$ cat src/rtl/seg7_pkg.sv
// -----------------------------------------------------------------------------
// seg7_pkg
// Shared definitions for the 7-segment scan decoder:
//   - segment bit positions within the active-low segment bus
//   - the 16-entry canonical active-low hex pattern table and the blank pattern
//   - decoder FSM state encoding and digit-select classification
// -----------------------------------------------------------------------------
package seg7_pkg;

  // Bit positions of each segment on the 7-bit bus.
  localparam int SEG_A = 6;
  localparam int SEG_B = 5;
  localparam int SEG_C = 4;
  localparam int SEG_D = 3;
  localparam int SEG_E = 2;
  localparam int SEG_F = 1;
  localparam int SEG_G = 0;

  localparam int SEG_W = 7;

  // All segments off (active-low).
  localparam logic [SEG_W-1:0] SEG_BLANK = 7'h7F;

  // Canonical active-low patterns for hex digits 0..F. Only these exact
  // forms decode; alternate 6/7/9 renderings are treated as invalid.
  localparam logic [SEG_W-1:0] SEG_TABLE [16] = '{
    7'h01, 7'h4F, 7'h12, 7'h06, 7'h4C, 7'h24, 7'h20, 7'h0F,
    7'h00, 7'h0C, 7'h08, 7'h60, 7'h31, 7'h42, 7'h30, 7'h38
  };

  typedef enum logic [1:0] {
    IDLE     = 2'd0,  // no single digit selected
    SETTLING = 2'd1,  // single digit selected, waiting for stability
    HELD     = 2'd2   // captured, waiting for the bus to change
  } state_e;

  // Classification of an active-low digit-select vector.
  typedef enum logic [1:0] {
    SEL_NONE  = 2'd0,
    SEL_ONE   = 2'd1,
    SEL_MULTI = 2'd2
  } sel_e;

  function automatic sel_e classify_sel(input int zeros);
    if (zeros == 0)      return SEL_NONE;
    else if (zeros == 1) return SEL_ONE;
    else                 return SEL_MULTI;
  endfunction

endpackage

$ cat src/rtl/seg7_pattern_decode.sv
// -----------------------------------------------------------------------------
// seg7_pattern_decode
// Combinational inverse of the hex-to-7-segment encoder table.
// Ports:
//   pattern_i   [6:0]  active-low segment pattern, [6]=a .. [0]=g
//   nibble_o    [3:0]  decoded hex value (0 when not a hex pattern)
//   is_hex_o           pattern exactly matches one canonical table entry
//   is_blank_o         pattern is all segments off
// -----------------------------------------------------------------------------
module seg7_pattern_decode
  import seg7_pkg::*;
(
  input  logic [SEG_W-1:0] pattern_i,
  output logic [3:0]       nibble_o,
  output logic             is_hex_o,
  output logic             is_blank_o
);

  // NOTE: every output gets a default before the loop so that no path leaves
  // it unassigned; otherwise synthesis infers a latch.
  always_comb begin
    nibble_o = '0;
    is_hex_o = 1'b0;
    for (int i = 0; i < 16; i++) begin
      if (pattern_i == SEG_TABLE[i]) begin
        nibble_o = 4'(i);
        is_hex_o = 1'b1;
      end
    end
  end

  assign is_blank_o = (pattern_i == SEG_BLANK);

endmodule

$ cat src/rtl/seg7_scan_decoder.sv
// -----------------------------------------------------------------------------
// seg7_scan_decoder
// Monitors a multiplexed active-low 7-segment bus, qualifies each digit's
// pattern once it has been stable for SETTLE_CYCLES, decodes it back to a hex
// nibble and assembles a DIGITS-wide value.
// Parameters:
//   DIGITS         number of multiplexed digits (1..8)
//   SETTLE_CYCLES  consecutive identical samples required before capture
// Ports:
//   i_clk, i_reset  clock, synchronous active-high reset
//   iv_seg_n [6:0]  segment lines, active-low, [6]=a .. [0]=g
//   iv_dig_n        digit selects, active-low, one-hot when driven
//   ov_value        decoded nibbles, digit k at [4k+3:4k]
//   ov_valid        digit k last captured as a valid hex pattern
//   ov_blank        digit k last captured as blank
//   o_frame_done    pulse when every digit has been captured since last pulse
//   o_error         pulse on an invalid captured pattern or a new multi-hot select
// -----------------------------------------------------------------------------
module seg7_scan_decoder
  import seg7_pkg::*;
#(
  parameter int DIGITS        = 4,
  parameter int SETTLE_CYCLES = 4
) (
  input  logic                  i_clk,
  input  logic                  i_reset,
  input  logic [SEG_W-1:0]      iv_seg_n,
  input  logic [DIGITS-1:0]     iv_dig_n,
  output logic [4*DIGITS-1:0]   ov_value,
  output logic [DIGITS-1:0]     ov_valid,
  output logic [DIGITS-1:0]     ov_blank,
  output logic                  o_frame_done,
  output logic                  o_error
);

  localparam int SMP_W = SEG_W + DIGITS;
  localparam int IDX_W = (DIGITS > 1) ? $clog2(DIGITS) : 1;
  localparam int CNT_W = (SETTLE_CYCLES > 1) ? $clog2(SETTLE_CYCLES) : 1;
  localparam logic [CNT_W-1:0] CNT_MAX = CNT_W'(SETTLE_CYCLES - 1);

  // Registered state
  logic [SMP_W-1:0]    sample_q;
  logic [CNT_W-1:0]    cnt_q;
  state_e              state_q;
  logic [DIGITS-1:0]   seen_q;
  logic [4*DIGITS-1:0] value_q;
  logic [DIGITS-1:0]   valid_q;
  logic [DIGITS-1:0]   blank_q;
  logic                frame_done_q;
  logic                error_q;

  // Next-state of the capture-related registers
  logic [DIGITS-1:0]   seen_d;
  logic [4*DIGITS-1:0] value_d;
  logic [DIGITS-1:0]   valid_d;
  logic [DIGITS-1:0]   blank_d;
  logic                frame_done_d;
  logic                error_d;

  logic [SMP_W-1:0]    incoming;
  logic                changed;
  logic                capture;
  int                  in_zeros;
  sel_e                in_sel;
  logic [IDX_W-1:0]    smp_idx;

  logic [3:0]          dec_nibble;
  logic                dec_is_hex;
  logic                dec_is_blank;

  assign incoming = {iv_seg_n, iv_dig_n};
  assign changed  = (incoming != sample_q);

  // Select classification: the incoming vector decides the next state when
  // the bus changes; the registered sample supplies the digit being captured.
  always_comb begin
    in_zeros = 0;
    smp_idx  = '0;
    for (int i = 0; i < DIGITS; i++) begin
      if (!iv_dig_n[i]) in_zeros = in_zeros + 1;
      if (!sample_q[i]) smp_idx  = IDX_W'(i);
    end
  end

  assign in_sel = classify_sel(in_zeros);

  seg7_pattern_decode u_decode (
    .pattern_i  (sample_q[DIGITS +: SEG_W]),
    .nibble_o   (dec_nibble),
    .is_hex_o   (dec_is_hex),
    .is_blank_o (dec_is_blank)
  );

  // A capture needs the bus to still match the sample on the capture edge;
  // a change on that edge aborts it.
  assign capture = !changed && (state_q == SETTLING) && (cnt_q == CNT_MAX);

  always_comb begin
    value_d      = value_q;
    valid_d      = valid_q;
    blank_d      = blank_q;
    seen_d       = seen_q;
    frame_done_d = 1'b0;
    error_d      = changed && (in_sel == SEL_MULTI);
    if (capture) begin
      if (dec_is_hex) begin
        value_d[{smp_idx, 2'b00} +: 4] = dec_nibble;
        valid_d[smp_idx]               = 1'b1;
        blank_d[smp_idx]               = 1'b0;
      end else if (dec_is_blank) begin
        valid_d[smp_idx] = 1'b0;
        blank_d[smp_idx] = 1'b1;
      end else begin
        valid_d[smp_idx] = 1'b0;
        blank_d[smp_idx] = 1'b0;
        error_d          = 1'b1;
      end
      seen_d[smp_idx] = 1'b1;
      if (&seen_d) begin
        frame_done_d = 1'b1;
        seen_d       = '0;
      end
    end
  end

  // NOTE: sequential state uses non-blocking assignments so every register
  // updates from the same pre-edge values regardless of statement order.
  always_ff @(posedge i_clk) begin
    if (i_reset) begin
      sample_q     <= {SEG_BLANK, {DIGITS{1'b1}}};
      cnt_q        <= '0;
      state_q      <= IDLE;
      seen_q       <= '0;
      value_q      <= '0;
      valid_q      <= '0;
      blank_q      <= '0;
      frame_done_q <= 1'b0;
      error_q      <= 1'b0;
    end else begin
      sample_q     <= incoming;
      value_q      <= value_d;
      valid_q      <= valid_d;
      blank_q      <= blank_d;
      seen_q       <= seen_d;
      frame_done_q <= frame_done_d;
      error_q      <= error_d;

      if (changed) begin
        cnt_q <= '0;
        case (in_sel)
          SEL_ONE: state_q <= SETTLING;
          default: state_q <= IDLE;
        endcase
      end else begin
        if (cnt_q != CNT_MAX) cnt_q <= cnt_q + 1'b1;
        if (capture) state_q <= HELD;
      end
    end
  end

  assign ov_value     = value_q;
  assign ov_valid     = valid_q;
  assign ov_blank     = blank_q;
  assign o_frame_done = frame_done_q;
  assign o_error      = error_q;

endmodule

$ cat config.mk
export PLATFORM = asap7
export DESIGN_NAME = seg7_scan_decoder
export DESIGN_NICKNAME = d
export VERILOG_FILES = /design/src/rtl/seg7_pkg.sv /design/src/rtl/seg7_pattern_decode.sv /design/src/rtl/seg7_scan_decoder.sv
export SDC_FILE = /design/constraint.sdc
export NUM_CORES = 1
export LEC_CHECK = 0
export BUFFER_PORTS_ARGS = -buffer_cell BUFx4_ASAP7_75t_R
export CAP_MARGIN = 0
export CORE_MARGIN = 0.5
export CORE_UTILIZATION = 55
export CORNER = WC
export DETAILED_ROUTE_END_ITERATION = 12
export PLACE_DENSITY_LB_ADDON = 0.05
export SETUP_SLACK_MARGIN = 30.0
export SLEW_MARGIN = 0
export SYNTH_ARGS = -nofsm -noshare
export SYNTH_HDL_FRONTEND = slang
export SYNTH_SLANG_ARGS = --single-unit
export TNS_END_PERCENT = 100
$ cat constraint.sdc
# times in ps, capacitances in fF
create_clock -name i_clk -period 1260 [get_ports i_clk]
set_input_delay 63 -clock i_clk [delete_from_list [all_inputs] [get_ports i_clk]]
set_output_delay 63 -clock i_clk [all_outputs]
set_load 1 [all_outputs]
$ cat asap7_excerpts/config.mk
# From asap7/config.mk (excerpt)
# The design's config.mk overrides what is set with ?=.
export DONT_USE_CELLS          = *x1p*_ASAP7* *xp*_ASAP7*
export DONT_USE_CELLS          += SDF* ICG*
export IO_PLACER_H             ?= M4
export IO_PLACER_V             ?= M5
export MIN_ROUTING_LAYER       ?= M2
export MIN_CLK_ROUTING_LAYER   ?= M4
export MAX_ROUTING_LAYER       ?= M7
$ cat asap7_excerpts/tech.lef
# From asap7/lef/asap7_tech_1x_201209.lef (excerpt)
LAYER M2
  TYPE ROUTING ;
  DIRECTION HORIZONTAL ;
  WIDTH 0.018 ;
  PITCH 0.045 0.036 ;
END M2
LAYER M3
  TYPE ROUTING ;
  DIRECTION VERTICAL ;
  PITCH 0.036 ;
  WIDTH 0.018 ;
END M3
LAYER M4
  TYPE ROUTING ;
  DIRECTION HORIZONTAL ;
  PITCH 0.048 ;
  WIDTH 0.024 ;
END M4
LAYER M5
  TYPE ROUTING ;
  DIRECTION VERTICAL ;
  PITCH 0.048 ;
  WIDTH 0.024 ;
END M5
LAYER M6
  TYPE ROUTING ;
  DIRECTION HORIZONTAL ;
  PITCH 0.064 ;
  WIDTH 0.032 ;
END M6
LAYER M7
  TYPE ROUTING ;
  DIRECTION VERTICAL ;
  PITCH 0.064 ;
  WIDTH 0.032 ;
  TYPE ROUTING ;
  DIRECTION VERTICAL ;
END M7
# From asap7/lef/asap7sc7p5t_28_R_1x_220121a.lef (excerpt)
SITE asap7sc7p5t
  CLASS CORE ;
  SIZE 0.054 BY 0.270 ;
END asap7sc7p5t
$ cat asap7_excerpts/setRC.tcl
# From asap7/setRC.tcl (excerpt)
# kohm/um and fF/um, for estimates until the routed wires are extracted.
set_layer_rc -layer M2 -resistance 4.62311E-02 -capacitance 1.84542E-01
set_layer_rc -layer M3 -resistance 3.63251E-02 -capacitance 1.53955E-01
set_layer_rc -layer M4 -resistance 2.03083E-02 -capacitance 1.89434E-01
set_layer_rc -layer M5 -resistance 1.93005E-02 -capacitance 1.71593E-01
set_layer_rc -layer M6 -resistance 1.18619E-02 -capacitance 1.76146E-01
set_layer_rc -layer M7 -resistance 1.25311E-02 -capacitance 1.47030E-01
set_wire_rc -signal -resistance 3.23151E-02 -capacitance 1.73323E-01
set_wire_rc -clock -resistance 5.13971E-02 -capacitance 1.44549E-01
$ cat asap7_excerpts/cells.lib
/* An excerpt, not the whole library; the values are those that the flow read. It holds, for a
   selection of cell families, the type with the most total area after synthesis of run 1. Some
   cells of the worst setup path after synthesis of run 1 are included. Delay tables are given for
   some arcs of that path. Units and nominal conditions, the same in each file, are given once.
   Everything else is left out. */
/* asap7/lib/NLDM/asap7sc7p5t_INVBUF_RVT_SS_nldm_220122.lib.gz */
library (asap7sc7p5t_INVBUF_RVT_SS_nldm_211120) {
  delay_model : table_lookup;
  capacitive_load_unit (1,ff);
  leakage_power_unit : "1pW";
  time_unit : "1ps";
  voltage_unit : "1V";
  nom_temperature : 100;
  nom_voltage : 0.63;
  operating_conditions (PVT_0P63V_100C) {
    process : 1;
    temperature : 100;
    voltage : 0.63;
  }
  lu_table_template (delay_template_7x7_x1) {
    variable_1 : input_net_transition;
    variable_2 : total_output_net_capacitance;
  }
  cell (BUFx6f_ASAP7_75t_R) {
    area : 0.1458;
    pin (Y) {
      direction : output;
      function : "A";
      timing () {
        related_pin : "A";
        timing_sense : positive_unate;
        timing_type : combinational;
        cell_fall (delay_template_7x7_x1) {
          index_1 ("5, 10, 20, 40, 80, 160, 320");
          index_2 ("2.88, 5.76, 11.52, 23.04, 46.08, 92.16, 184.32");
          values ( \
            "23.4347, 26.8166, 32.4494, 42.4492, 61.4884, 99.0754, 174.014", \
            "25.3251, 28.6431, 34.2268, 44.2316, 63.2571, 100.827, 175.808", \
            "28.8082, 32.1925, 37.8381, 47.8333, 66.8814, 104.484, 179.415", \
            "35.6888, 39.0962, 44.7122, 54.6717, 73.7153, 111.175, 186.126", \
            "45.8207, 49.4843, 55.4354, 65.6246, 84.6795, 122.125, 197.015", \
            "59.1864, 63.2342, 69.599, 80.1976, 99.4632, 136.81, 211.456", \
            "76.2117, 80.7925, 87.8708, 99.0524, 118.571, 156.154, 230.7" \
          );
        }
      }
    }
    pin (A) {
      direction : input;
      capacitance : 1.11924;
      rise_capacitance : 1.11924;
      fall_capacitance : 1.11802;
    }
  }
  cell (INVx1_ASAP7_75t_R) {
    area : 0.04374;
    leakage_power () {
      value : 707.158;
    }
    pin (Y) {
      direction : output;
      function : "!A";
    }
    pin (A) {
      direction : input;
      capacitance : 0.578766;
      rise_capacitance : 0.578766;
      fall_capacitance : 0.578112;
    }
  }
}
/* asap7/lib/NLDM/asap7sc7p5t_OA_RVT_SS_nldm_211120.lib.gz */
library (asap7sc7p5t_OA_RVT_SS_nldm_211120) {
  cell (OA211x2_ASAP7_75t_R) {
    area : 0.11664;
    leakage_power () {
      value : 2244.72;
    }
    pin (Y) {
      direction : output;
      function : "(A1 * B * C) + (A2 * B * C)";
    }
    pin (A1) {
      direction : input;
      capacitance : 0.452518;
      rise_capacitance : 0.450054;
      fall_capacitance : 0.452518;
    }
    pin (A2) {
      direction : input;
      capacitance : 0.481403;
      rise_capacitance : 0.481403;
      fall_capacitance : 0.480953;
    }
    pin (B) {
      direction : input;
      capacitance : 0.364942;
      rise_capacitance : 0.364942;
      fall_capacitance : 0.359935;
    }
    pin (C) {
      direction : input;
      capacitance : 0.375156;
      rise_capacitance : 0.375156;
      fall_capacitance : 0.368269;
    }
  }
}
/* asap7/lib/NLDM/asap7sc7p5t_SEQ_RVT_SS_nldm_220123.lib */
library (asap7sc7p5t_SEQ_RVT_SS_nldm_220123) {
  cell (DFFHQNx1_ASAP7_75t_R) {
    area : 0.2916;
    leakage_power () {
      value : 3148.24;
    }
    pin (QN) {
      direction : output;
      function : "IQN";
    }
    pin (CLK) {
      direction : input;
      capacitance : 0.446638;
      rise_capacitance : 0.446567;
      fall_capacitance : 0.446638;
    }
    pin (D) {
      direction : input;
      capacitance : 0.524726;
      rise_capacitance : 0.524726;
      fall_capacitance : 0.518657;
    }
    ff (IQN,IQNN) {
      clocked_on : "CLK";
      next_state : "!D";
    }
  }
}
/* asap7/lib/NLDM/asap7sc7p5t_SIMPLE_RVT_SS_nldm_211120.lib.gz */
library (asap7sc7p5t_SIMPLE_RVT_SS_nldm_211120) {
  lu_table_template (delay_template_7x7_x1) {
    variable_1 : input_net_transition;
    variable_2 : total_output_net_capacitance;
  }
  cell (OR5x1_ASAP7_75t_R) {
    area : 0.11664;
    pin (Y) {
      direction : output;
      function : "(A) + (B) + (C) + (D) + (E)";
      timing () {
        related_pin : "C";
        timing_sense : positive_unate;
        timing_type : combinational;
        cell_fall (delay_template_7x7_x1) {
          index_1 ("5, 10, 20, 40, 80, 160, 320");
          index_2 ("0.72, 1.44, 2.88, 5.76, 11.52, 23.04, 46.08");
          values ( \
            "67.2311, 74.3255, 85.5181, 103.583, 134.48, 191.606, 303.324", \
            "68.2751, 75.3588, 86.5638, 104.606, 135.54, 192.641, 304.344", \
            "70.1291, 77.1945, 88.3659, 106.487, 137.389, 194.478, 306.2", \
            "73.5133, 80.5999, 91.7795, 109.844, 140.758, 197.896, 309.604", \
            "80.0134, 87.1486, 98.3086, 116.329, 147.309, 204.452, 316.158", \
            "89.2119, 96.6654, 108.36, 126.848, 158.507, 215.865, 327.598", \
            "103.04, 110.902, 123.088, 142.452, 174.522, 232.659, 344.902" \
          );
        }
      }
    }
    pin (A) {
      direction : input;
      capacitance : 0.483058;
      rise_capacitance : 0.483058;
      fall_capacitance : 0.480976;
    }
    pin (B) {
      direction : input;
      capacitance : 0.434739;
      rise_capacitance : 0.428503;
      fall_capacitance : 0.434739;
    }
    pin (C) {
      direction : input;
      capacitance : 0.433194;
      rise_capacitance : 0.425076;
      fall_capacitance : 0.433194;
    }
    pin (D) {
      direction : input;
      capacitance : 0.434474;
      rise_capacitance : 0.424912;
      fall_capacitance : 0.434474;
    }
    pin (E) {
      direction : input;
      capacitance : 0.47167;
      rise_capacitance : 0.461119;
      fall_capacitance : 0.47167;
    }
  }
}
==> Word level (Yosys, flattened, before mapping) <==
Cells that the tools add are included.
W data, S select, Z words.
{ "word_totals": {"ff_bits": 45, "output_inout_bits": 26, "inputBits": 13} }
{ "op_classes": {"n_shift": 2, "order_cmp": 2, "n_bitwise": 7, "n_mux": 54, "addsub": 5, "reduce_logical": 12, "n_eq_ne": 23} }
{ "op_table": {"columns": ["operator", "n"], "rows": [
  ["$add A32 B2 Y32 const B", 3],
  ["$mux W32", 3],
  ["$mux W4", 12],
  ["$eq A7 B6 Y1 const B", 5],
  ["$eq A7 B7 Y1 const B", 5],
  ["$eq A32 B2 Y1 const B", 1],
  ["$logic_not A32 Y1", 1],
  ["$mux W1", 25],
  ["$eq A7 B4 Y1 const B", 3],
  ["$bwmux W16", 1],
  ["$mux W2", 8],
  ["$shift A4 B6 Y16 const A", 1],
  ["$shiftx A4 B6 Y16", 1],
  ["$mux W3", 4],
  ["$or A4 B4 Y4", 3],
  ["$ne A11 B11 Y1", 1],
  ["$and A4 B4 Y4", 2],
  ["$eq A7 B1 Y1 const B", 1],
  ["$eq A7 B3 Y1 const B", 1],
  ["$eq A7 B5 Y1 const B", 1],
  ["$logic_not A7 Y1", 1],
  ["$neg A4 Y6", 1],
  ["$eq A2 B1 Y1 const B", 2],
  ["$eq A2 B2 Y1 const B", 2],
  ["other kinds (13)", 17]
]} }

==> Logic depth before layout (Yosys ltp) <==
Gate-level depths: netlist of run 1.
{ "depth": {"word_depth": 19, "ltp_mapped": 8} }

==> Hierarchy <==
A second synthesis of run 1 with hierarchy kept.
{ "hier_totals": {"cells_unflattened": 307, "hier_area_um2": 38.812} }
{ "modules_own_cells": {"columns": ["mod", "instances", "cells_each", "area_each_um2"], "rows": [
  ["seg7_scan_decoder", 1, 248, 33.257],
  ["seg7_pattern_decode", 1, 59, 5.555]
]} }

==> Worst setup path before layout of run 1 <==
OpenSTA, ideal clock, no wires.
{ "synth_path": {"kind": "reg-to-reg", "from": "register sample_q[3]", "to": "register value_q[9], in the netlist ov_value[9]", "required_time_ps": 1230.2, "setup_ps": 29.8, "path_slack_ps": 764.7, "arrival_time_ps": 465.6, "path_buffers": 1, "stages_incl_launch_ff": 8, "path_cell_list": "DFFHQNx1 XNOR2x2 OR4x1 OR5x1 BUFx6f OR3x1 AO21x2 AOI221x1"} }
{ "synth_via": {"elab_chain_cells": 5} }
{ "synth_lines": {"columns": ["element", "line_no", "source"], "rows": [
  ["start, declared", "seg7_scan_decoder.sv:42", "logic [SMP_W-1:0] sample_q;"],
  ["start signal, assigned", "seg7_scan_decoder.sv:130", "sample_q <= {SEG_BLANK, {DIGITS{1'b1}}};"],
  ["start signal, assigned", "seg7_scan_decoder.sv:140", "sample_q <= incoming;"],
  ["branches (longest 5 deep; another with $neg A4 Y6)", null, null],
  ["end signal, assigned", "seg7_scan_decoder.sv:141", "value_q <= value_d;"],
  ["end, declared", "seg7_scan_decoder.sv:46", "logic [4*DIGITS-1:0] value_q;"]
]} }
Several ways; the timed one is not identified.
A chain may end at the register's enable or synchronous reset.

==> Worst setup path in the final report of run 1 <==
{ "layout_path": {"from": "register sample_q[8]", "to": "register value_q[9], in the netlist ov_value[9]"} }
{ "layout_via": {"elab_chain_cells": 18} }
{ "layout_lines": {"columns": ["element", "line_no", "source"], "rows": [
  ["$eq A7 B7 Y1 or $eq A7 B1 Y1 (tied branches)", "seg7_pattern_decode.sv:25", "if (pattern_i == SEG_TABLE[i]) begin"],
  ["$mux W1", "seg7_pattern_decode.sv:25", null],
  ["$mux W2 or $mux W1 (tied branches) (2 in a row)", "seg7_pattern_decode.sv:25", null],
  ["$mux W3 or $mux W1 (tied branches) (4 in a row)", "seg7_pattern_decode.sv:25", null],
  ["$mux W4 or $mux W1 (tied branches) (8 in a row)", "seg7_pattern_decode.sv:25", null],
  ["$shiftx A4 B6 Y16 or $mux W1 (tied branches)", "seg7_scan_decoder.sv:107, seg7_pattern_decode.sv:25", null],
  ["$bwmux W16 or $reduce_and A2 Y1 (tied branches)", null, null]
]} }
Parallel ways exist; a longest one is shown, timed or not.

==> Use of the excerpt's cells after synthesis of run 1 <==
{ "synth_cell_usage": {"columns": ["cell", "n", "area_um2"], "rows": [
  ["DFFHQNx1", 45, 13.122],
  ["OA211x2", 17, 1.983],
  ["INVx1", 44, 1.925],
  ["OR5x1", 4, 0.467],
  ["BUFx6f", 2, 0.292],
  ["types not in the excerpt (26)", 191, 19.727],
  ["total", 303, 37.514]
]} }

==> Slew, load and delay along the worst setup path after synthesis of run 1 <==
OpenSTA, ideal clock, no wires.
{ "synth_path_start": {"kind": "reg-to-reg", "launch_clock_arrival_ps": 0.0} }
{ "synth_arcs": {"columns": ["cell", "arc", "edges", "input_slew_ps", "output_load_fF", "cell_delay_ps", "t_out_ps"], "rows": [
  ["DFFHQNx1", "CLK to QN", "rise to rise", 0.0, 3.53, 92.0, 92.0],
  ["XNOR2x2", "A to Y", "rise to fall", 67.5, 1.48, 68.3, 160.4],
  ["OR4x1", "D to Y", "fall to fall", 19.9, 0.43, 57.2, 217.5],
  ["OR5x1", "C to Y", "fall to fall", 19.4, 1.12, 73.9, 291.5],
  ["BUFx6f", "A to Y", "fall to fall", 30.6, 5.80, 35.9, 327.3],
  ["OR3x1", "C to Y", "fall to fall", 17.4, 2.83, 60.0, 387.3],
  ["AO21x2", "B to Y", "fall to fall", 40.1, 3.33, 53.7, 441.1],
  ["AOI221x1", "A2 to Y", "fall to rise", 27.3, 0.52, 24.5, 465.6]
]} }
{ "synth_capture": {"arrival_time_ps": 465.6, "required_time_ps": 1230.2, "path_slack_ps": 764.7} }

==> results of run 1 <==
## per-stage QoR
stage               cell area (um2)  power (mW)
floorplan                      37.5      0.0421
global placement               41.7      0.0435
detailed placement             41.7      0.0436
CTS                            42.5      0.0609
global route                   42.5      0.0620
finish                         42.5      0.0606
## placed cells by master (no fill, tap or decap), types with 2 or more instances in the layout
cell      count
OA21x2        9
NOR3x1        2
DFFHQNx1     45
NAND3x1       2
OR2x2        16
NAND2x1      14
AND3x1        3
AO21x1       18
AOI21x1      11
AND4x1        4
AND2x2       17
BUFx4        38
BUFx2         5
AOI221x1      5
OA211x2      17
XNOR2x2       6
OR4x1        12
NOR2x1       22
INVx1        44
OAI21x1       4
OR3x1        15
XNOR2x1       2
XOR2x2        5
AND5x1        4
OR5x1         4
## per-layer routing
| metal | GRT usage | routed length, um | vias to the layer above | share of wire |
|---|---|---|---|---|
| M1 | - | - | 1077 | - |
| M2 | 0.199 | 240 | 1355 | 0.40 |
| M3 | 0.186 | 308 | 119 | 0.51 |
| M4 | 0.0246 | 36 | 25 | 0.060 |
| M5 | 0.0247 | 16 | 0 | 0.027 |
| M6 | 0 | 0 | 0 | 0 |
| M7 | 0 | 0 | - | 0 |
## state kept, by name, summed over array words and instances (netlist names)
| signal | flops |
|---|---|
| state_q | 2 |
| ov_blank | 4 |
| o_error | 1 |
| sample_q | 11 |
| seen_q | 4 |
| ov_valid | 4 |
| o_frame_done | 1 |
| cnt_q | 2 |
| ov_value | 16 |
## worst max-delay path, stage by stage (launching register included)
cell and delay [ps]:
DFFHQNx1 146, XNOR2x2 81, OR4x1 57, OR5x1 111, OR3x1 73, AO21x2 57
AOI221x1 27
## logic make-up (layout without fill, tap and decap cells)
kind of cell               after synthesis  after routing  share of synthesized area
DFF                                     45             45                      0.350
and+or+nand+nor                        115            115                      0.288
AOI/OAI and AO/OA                       68             68                      0.212
buffers and inverters                   61             90                     0.0902
xor gates and xnor gates                13             13                     0.0564
adders and majority gates                1              1                    0.00350
## area by class of cell
| cell class | count | area, um2 | share of cell area |
|---|---|---|---|
| clock inverters | 1 | 0.102 | 0.00240 |
| flip-flops and latches | 45 | 13.1 | 0.309 |
| clock buffers | 7 | 0.685 | 0.0161 |
| multi-input cells | 197 | 21.0 | 0.495 |
| well taps | 60 | 1.75 | 0.0412 |
| inverters | 44 | 1.92 | 0.0453 |
| repair buffers | 38 | 3.88 | 0.0913 |
## Yosys cell counts, types with 6 or more instances
cell	n	area share
DFFHQNx1	45	0.35
INVx1	44	0.051
NOR2x1	22	0.051
AO21x1	18	0.042
AND2x2	17	0.040
OA211x2	17	0.053
OR2x2	16	0.037
OR3x1	15	0.035
NAND2x1	14	0.033
OR4x1	12	0.033
AOI21x1	11	0.034
BUFx2	10	0.019
OA21x2	9	0.024
XNOR2x2	6	0.026
## power groups by stage
stage	Clock [mW]	Sequential, mW	Combinational, mW
floorplan	0	0.0352	0.00690
global placement	0	0.0359	0.00755
detailed placement	0	0.0360	0.00759
CTS	0.0187	0.0346	0.00760
global route	0.0195	0.0347	0.00790
finish	0.0185	0.0346	0.00754
## path summary, 6_finish.rpt
check	slack, ps	cells after the start	end	start
worst max-delay path	682	6	ov_value[9]	sample_q[8]
worst min-delay path	18	2	sample_q[9]	iv_seg_n[5]
worst max register to register	682	6	ov_value[9]	sample_q[8]
worst min register to register	83	1	ov_value[1]	ov_value[1]
==> flow_metrics.tcl, run 1 <==
set metrics [dict create \
    status "completed" \
    critical_path_class "flop to flop" \
    min_period_ps 578 \
    rsz0062_at_grt "false" \
    irDropWorstVdd_uv 370 \
    clockBufferDepth 2 \
    grt_pass1_wl_mm 1.01 \
    p_leak_nw 596 \
    antenna_cells 0 \
    cts_tree "done" \
    synth.avg_cell_area_um2 0.124 \
    routabilityCongestion 0.524 \
    ys.flop_type "DFFHQNx1" \
    cts_sinks 45 \
    cp.arrival_ps 637 \
    power_density_nw_per_um2 1430 \
    critPathCaptureType "flop" \
    finalWorstSetupSlack_ps 682 \
    postRouteAntennaNets 0 \
    place_inst 384 \
    firstDrtPassIters 3 \
    max_freq_mhz 1730 \
    min_period_over_period 0.459 \
    cts_root_buffer "BUFx2" \
    clock_latency_ps 84 \
    drt_iter0_drc 18 \
    num_rows 30 \
    htree_levels 2 \
    fin_nets 344 \
    grt_usage 0.0898 \
    detail_route.wl_per_cell_um 1.53 \
    cp-start-kind "flop" \
    overflow 0 \
    pin_count 39 \
    cp_max_fo 11 \
    post-place-ws_ps 696 \
    p_switching_mw 0.0156 \
    p_clk_frac 0.305 \
    hold_viol_final 0 \
    syn_nets 316 \
    dieArea_um2 85.7 \
    routed_via_density 6.57 \
    ys_types 31 \
    drive_gt1_frac 0.364 \
    required_ps 1318 \
    worst_pin_slew_ps 149 \
    p_int_mw 0.0444 \
    die_w_um 9.26 \
    pwr-share-comb 0.124 \
    syn_inst 303 \
    ys_ff_latch 45 \
    io_buffers 38 \
    syn_to_final_growth_pct 13.2 \
    layout.cells.non_filler 392 \
    core_um2 66.5 \
    p_seq_frac 0.571 \
    start_util 0.564 \
    hpwl_um 472 \
    grt_pass1_vias 2374 \
    p_sw_frac 0.257 \
    final.setup_skew_ps 9.56 \
    wl_um 601 \
    netlist_area_um2 37.5 \
    synth-seq-area-share 0.350 \
    async_flop_share 0 \
    min-delay-path-class "primary input to flop" \
    cts_buffers 5 \
    cts_setup_buffers 0 \
    final_util 0.639 \
    relSlewSlack 0.536 \
    hold_ws_ps 18.3 \
    slew_violations 0 \
    hold_buffers 0 \
    ctsResizeCount 0 \
    drc 0 \
    vias 2576 \
    fillers 388 \
    cap_violations 0 \
    clk_pin_slew_ps 64 \
    die_y_um 9.26 \
    tns_ps 0 \
    setup_violations 0 \
    synth_warnings 1 \
    grt_max_degree 40 \
]
(Power assumes the default switching activity.)
==> inputs of run 2 (changes only) <==
==> constraint.sdc (replaced) <==
# times in ps, capacitances in fF
create_clock -name i_clk -period 560 [get_ports i_clk]
set_input_delay 28 -clock i_clk [delete_from_list [all_inputs] [get_ports i_clk]]
set_output_delay 28 -clock i_clk [all_outputs]
set_load 1 [all_outputs]
==> run 2 against run 1 <==
Global-route usage is 0.78 points higher. First-iteration DRC count is 83% higher. Routed wire length is 5.8% higher. Via count up 5.3%. Sequential power increased by 120%. Sequential share of layout area decreased by 1.2 points. Fmax increased by 12%. Critical path type unchanged. Largest cell class unchanged. Largest power group unchanged.
==> flow_metrics.tcl, run 2 (synthesis gave the netlist of run 1 again) <==
set metrics [dict create \
    die_y_um 9.26 \
    final_common_cell "DFFHQNx1" \
    cts_buffers 5 \
    num_rows 30 \
    status "completed" \
    critPathCaptureType "flop" \
    path_cells "XNOR2x2 > OR4x1 > OR5x1 > OR3x1 > AO21x2 > AOI221x1" \
    clk_pin_slew_ps 63 \
    antenna_cells 0 \
    grt_max_degree 40 \
    fin_nets 365 \
    cp.arrival_ps 576 \
    dieArea_um2 85.7 \
    routabilityCongestion 0.529 \
    drive_gt1_frac 0.405 \
    vias 2713 \
    p_leak_nw 624 \
    layout_common_cells "DFFHQNx1 (45), INVx1 (44), BUFx4 (38)" \
    cts_root_buffer "BUFx2" \
    critPathBufInv 0 \
    drt_iter0_drc 33 \
    r2r_start "sample_q[3]" \
    clockBufferDepth 2 \
    slew_violations 0 \
    power_density_nw_per_um2 3260 \
    cts_tree "done" \
    grt_pass1_vias 2555 \
    r2r_cells 6 \
    whs_endpoint "state_q[0]" \
    r2r_end "ov_value[9]" \
    drc 0 \
    irDropWorstVdd_uv 877 \
    max_freq_mhz 1940 \
    worst_pin_slew_ps 151 \
    rsz0062_at_grt "false" \
    largest_register_ffs 16 \
    critical_path_class "flop to flop" \
    slowest_delay_ps 112 \
    final.setup_skew_ps 8.01 \
    io_buffers 38 \
    grt_pass1_wl_mm 1.10 \
    relSlewSlack 0.528 \
    min_period_ps 515 \
    worstHoldStart "i_reset" \
    syn_to_final_growth_pct 17.8 \
    pin_count 39 \
    overflow 0 \
    required_ps 620 \
    cp_max_fo 9 \
    core_um2 66.5 \
    start_util 0.564 \
    min-delay-path-class "primary input to flop" \
    worst_hold_path.num_cells 2 \
    crit_family "simple AND/OR/NAND/NOR gates" \
    r2r_slack_ps 45 \
    min_period_over_period 0.920 \
    routed_via_density 6.57 \
    cp-start-kind "flop" \
    htree_levels 2 \
    hold_viol_final 0 \
    postRouteAntennaNets 0 \
    wl_um 636 \
    cts_sinks 45 \
    grt_usage 0.0976 \
    detail_route.wl_per_cell_um 1.54 \
    firstDrtPassIters 4 \
    setup_violations 0 \
    p_total_mw 0.144 \
    clock_latency_ps 84 \
    cap_violations 0 \
    die_w_um 9.26 \
    tns_ps 0 \
    hpwl_um 479 \
    cp_slowest_cell "OR5x1" \
]
run 2: cell types whose count changed in the layout (fill, tap and decap cells not counted), sizes merged:
cell,before,now
INV,45,44
BUF,45,67
run 2: how the worst max path moves through the flow:
stage / startpoint / to / slack [ps] / cells past startpoint
after global placement: sample_q[5] / ov_value[5] / 66 / 7
after CTS: sample_q[5] / ov_value[5] / 45 / 7
final: sample_q[3] / ov_value[9] / 45 / 6
after floorplan: sample_q[3] / ov_value[9] / 65 / 7
after detailed placement: sample_q[3] / ov_value[9] / 61 / 6
after global routing: sample_q[3] / ov_value[9] / 33 / 6
run 2: power breakdown:
part           switching, mW  internal, mW  total, mW
clock network         0.0241        0.0239     0.0480
logic                0.00985       0.00956     0.0199
registers           0.000884        0.0752     0.0762
total                 0.0349         0.109      0.144
run 2: through the flow:
step                      worst slack [ps]  hold WS (ps)  utilization  cell area, um2  cells
after floorplan                       64.7          45.0            -            37.5    303
after global placement                66.2          84.0        0.637            42.3    393
after detailed placement              61.0          83.5        0.637            42.3    393
after CTS                             45.2          6.63        0.663            44.1    412
after global routing                  33.4         0.705        0.664            44.2    413
final                                 44.5          9.08        0.664            44.2    413
run 2: repair_timing:
item	in CTS	in global routing
setup endpoints to repair	0	3
gates resized for setup	0	1
hold buffers	11	1
setup buffers	0	0
endpoints found under the hold margin	11	1
run 2: layer usage:
metal | wire, um | GRT usage
M6 | 0 | 0
M5 | 15 | 0.0281
M2 | 247 | 0.212
M7 | 0 | 0
M4 | 45 | 0.0275
M3 | 327 | 0.205
run 2: layout make-up:
type                       count  area (um2)
timing repair buffer          59        5.41
fill                         372        22.3
tap                           60        1.75
clock buffer                   8       0.948
multi-input combinational    197        21.0
sequential                    45        13.1
inverter                      44        1.92
==> inputs of run 3 (changes only) <==
--- a/config.mk
+++ b/config.mk
@@ -5,14 +5,17 @@
 export SDC_FILE = /design/constraint.sdc
 export NUM_CORES = 1
 export LEC_CHECK = 0
+export ABC_AREA = 1
 export BUFFER_PORTS_ARGS = -buffer_cell BUFx4_ASAP7_75t_R
 export CAP_MARGIN = 0
 export CORE_MARGIN = 0.5
 export CORE_UTILIZATION = 55
 export CORNER = WC
 export DETAILED_ROUTE_END_ITERATION = 12
+export HOLD_SLACK_MARGIN = 3.0
 export PLACE_DENSITY_LB_ADDON = 0.05
 export SETUP_SLACK_MARGIN = 30.0
+export SKIP_LAST_GASP = 1
 export SLEW_MARGIN = 0
 export SYNTH_ARGS = -nofsm -noshare
 export SYNTH_HDL_FRONTEND = slang
==> run 3 against run 2 <==
Power increased by 2.2%. Global-route usage decreased by 0.40 points. Combinational power increased by 13%. Register-to-register slack improved by 10 ps. Area after synthesis increased by 12%. Sequential cell count unchanged. Routed wire length increased by 8.5%. Critical endpoint is now ov_value[8].
==> flow_metrics.tcl, run 3 <==
set metrics [dict create \
    status "completed" \
    tns_ps 0 \
    async_flop_share 0 \
    num_rows 32 \
    worst_pin_slew_ps 264 \
    pin_count 39 \
    placed_cell_area_um2 47.0 \
    path_cells "NAND2x2 > NOR2x1 > NAND2x1 > NAND2x1 > NOR3x1 > NAND2x2 > OAI21x1 > OAI21x1 > NOR2x2" \
    io_buffers 38 \
    synth.most_common_cell "INVx1" \
    cp_slowest_cell "DFFHQNx1" \
    largest_register_ffs 16 \
    fin_nets 404 \
    hold_ws_ps 8.18 \
    hold_viol_final 0 \
    grt_usage 0.0935 \
    r2r_slack_ps 55 \
    routabilityCongestion 0.584 \
    layout_common_cells "INVx1 (56), NAND2x1 (50), DFFHQNx1 (44)" \
    routed_via_density 5.89 \
    clk_pin_slew_ps 70 \
    clock_latency_ps 86 \
    pwr-share-comb 0.153 \
    cts_buffers 5 \
    p_seq_frac 0.524 \
    ys_ff_latch 45 \
    final_common_cell "INVx1" \
    cts_tree "done" \
    cts_root_buffer "BUFx2" \
    p_total_mw 0.147 \
    ys_top_cells_by_area "DFFHQNx1 (31%), NAND2x1 (10%), AOI21x1 (5.8%)" \
    grt_max_degree 31 \
    cap_violations 0 \
    yosysTopAreaCell "DFFHQNx1" \
    synth_top_area_frac 0.313 \
    firstDrtPassIters 2 \
    max_freq_mhz 1980 \
    r2r_end "ov_value[8]" \
    hpwl_um 550 \
    whs_endpoint "sample_q[2]" \
    drt_iter0_drc 33 \
    slew_violations 0 \
    p_leak_nw 636 \
    die_w_um 9.73 \
    postLayoutCellArea_um2 49.2 \
    rsz0062_at_grt "false" \
    ys_top_cells_by_count "INVx1 (56), NAND2x1 (50), DFFHQNx1 (45)" \
    drc 0 \
    core_um2 75.1 \
    place_inst 430 \
    setup_violations 0 \
    htree_levels 2 \
    min_period_over_period 0.902 \
    p_switching_mw 0.0393 \
    syn_to_final_growth_pct 17.3 \
    irDropWorstVdd_uv 1110 \
    synth_warnings 1 \
    p_int_mw 0.107 \
    r2r_start "sample_q[6]" \
    drive_gt1_frac 0.358 \
    postRouteAntennaNets 0 \
    wl_um 690 \
    critPathCaptureType "flop" \
    p_sw_frac 0.267 \
    overflow 0 \
    final_util 0.655 \
    netlist_area_um2 42.0 \
    syn_nets 347 \
    worst_hold_path.num_cells 4 \
    syn_inst 334 \
    ys_types 29 \
    cp.arrival_ps 568 \
    critical_path_class "flop to flop" \
    worstHoldStart "iv_dig_n[2]" \
    post-place-ws_ps 57.3 \
    power_density_nw_per_um2 2990 \
    cts_sinks 45 \
    clockBufferDepth 2 \
    r2r_cells 9 \
    min-delay-path-class "primary input to flop" \
    start_util 0.559 \
    ys.flop_type "DFFHQNx1" \
    min_period_ps 505 \
    required_ps 623 \
    dieArea_um2 94.8 \
    grt_pass1_wl_mm 1.15 \
    detail_route.wl_per_cell_um 1.52 \
    cp-start-kind "flop" \
    antenna_cells 0 \
    synth.avg_cell_area_um2 0.126 \
    grt_pass1_vias 2593 \
    synth-seq-area-share 0.313 \
    layout.cells.non_filler 455 \
    p_clk_frac 0.323 \
    die_y_um 9.73 \
    finalWorstSetupSlack_ps 54.8 \
    cp_max_fo 8 \
    vias 2679 \
    relSlewSlack 0.176 \
    slowest_delay_ps 134 \
    final.setup_skew_ps 10.1 \
]
run 3: worst max path at each step:
stage | startpoint | to | slack [ps] | cells after the start
finish | sample_q[6] | ov_value[8] | 55 | 9
global route | sample_q[8] | ov_value[11] | 33 | 8
CTS | sample_q[7] | ov_value[8] | 46 | 10
detailed placement | sample_q[7] | ov_value[8] | 57 | 10
global placement | sample_q[7] | ov_value[9] | 60 | 10
floorplan | sample_q[6] | ov_value[11] | 102 | 9
run 3: power groups by stage:
stage | registers, mW | clock network (mW) | logic [mW]
2_1_floorplan | 0.0795 | 0 | 0.0181
3_3_place_gp | 0.0802 | 0 | 0.0208
6_report | 0.0772 | 0.0476 | 0.0225
5_1_grt | 0.0774 | 0.0506 | 0.0235
4_1_cts | 0.0772 | 0.0487 | 0.0220
3_5_place_dp | 0.0802 | 0 | 0.0208
run 3: critical path, delay by kind of cell (launching register included):
family,cells,cell delay [ps]
and+or+nand+nor,7,235
AOI/OAI and AO/OA,2,113
DFF,1,134
run 3: cells by family after synthesis:
logic type / after synthesis / synth area share
AOI/OAI and AO/OA: 58 / 0.166
xor gates and xnor gates: 11 / 0.0420
adders and majority gates: 1 / 0.00313
buffers and inverters: 71 / 0.0890
DFF: 45 / 0.313
and+or+nand+nor: 148 / 0.387
run 3: timing repair:
item / in CTS / in global routing
setup buffers: 0 / 0
resized for setup: 0 / 1
endpoints found under the hold margin: 23 / 6
setup endpoints to repair: 0 / 3
hold buffers: 12 / 6
run 3: area by class of cell:
class,count,area [um2]
repair buffers,58,5.34
fillers,414,25.9
inverters,63,2.86
clock inverters,1,0.102
multi-input cells,218,25.1
flip-flops and latches,45,13.1
well taps,64,1.87
clock buffers,6,0.802
run 3: routing by layer:
layer	GRT usage	part of all wire	vias up	wire, um
M3	0.196	0.51	89	351
M7	0	0	-	0
M1	-	-	1142	-
M5	0.0259	0.035	0	24
M2	0.205	0.40	1415	276
M4	0.0241	0.055	33	38
M6	0	0	0	0
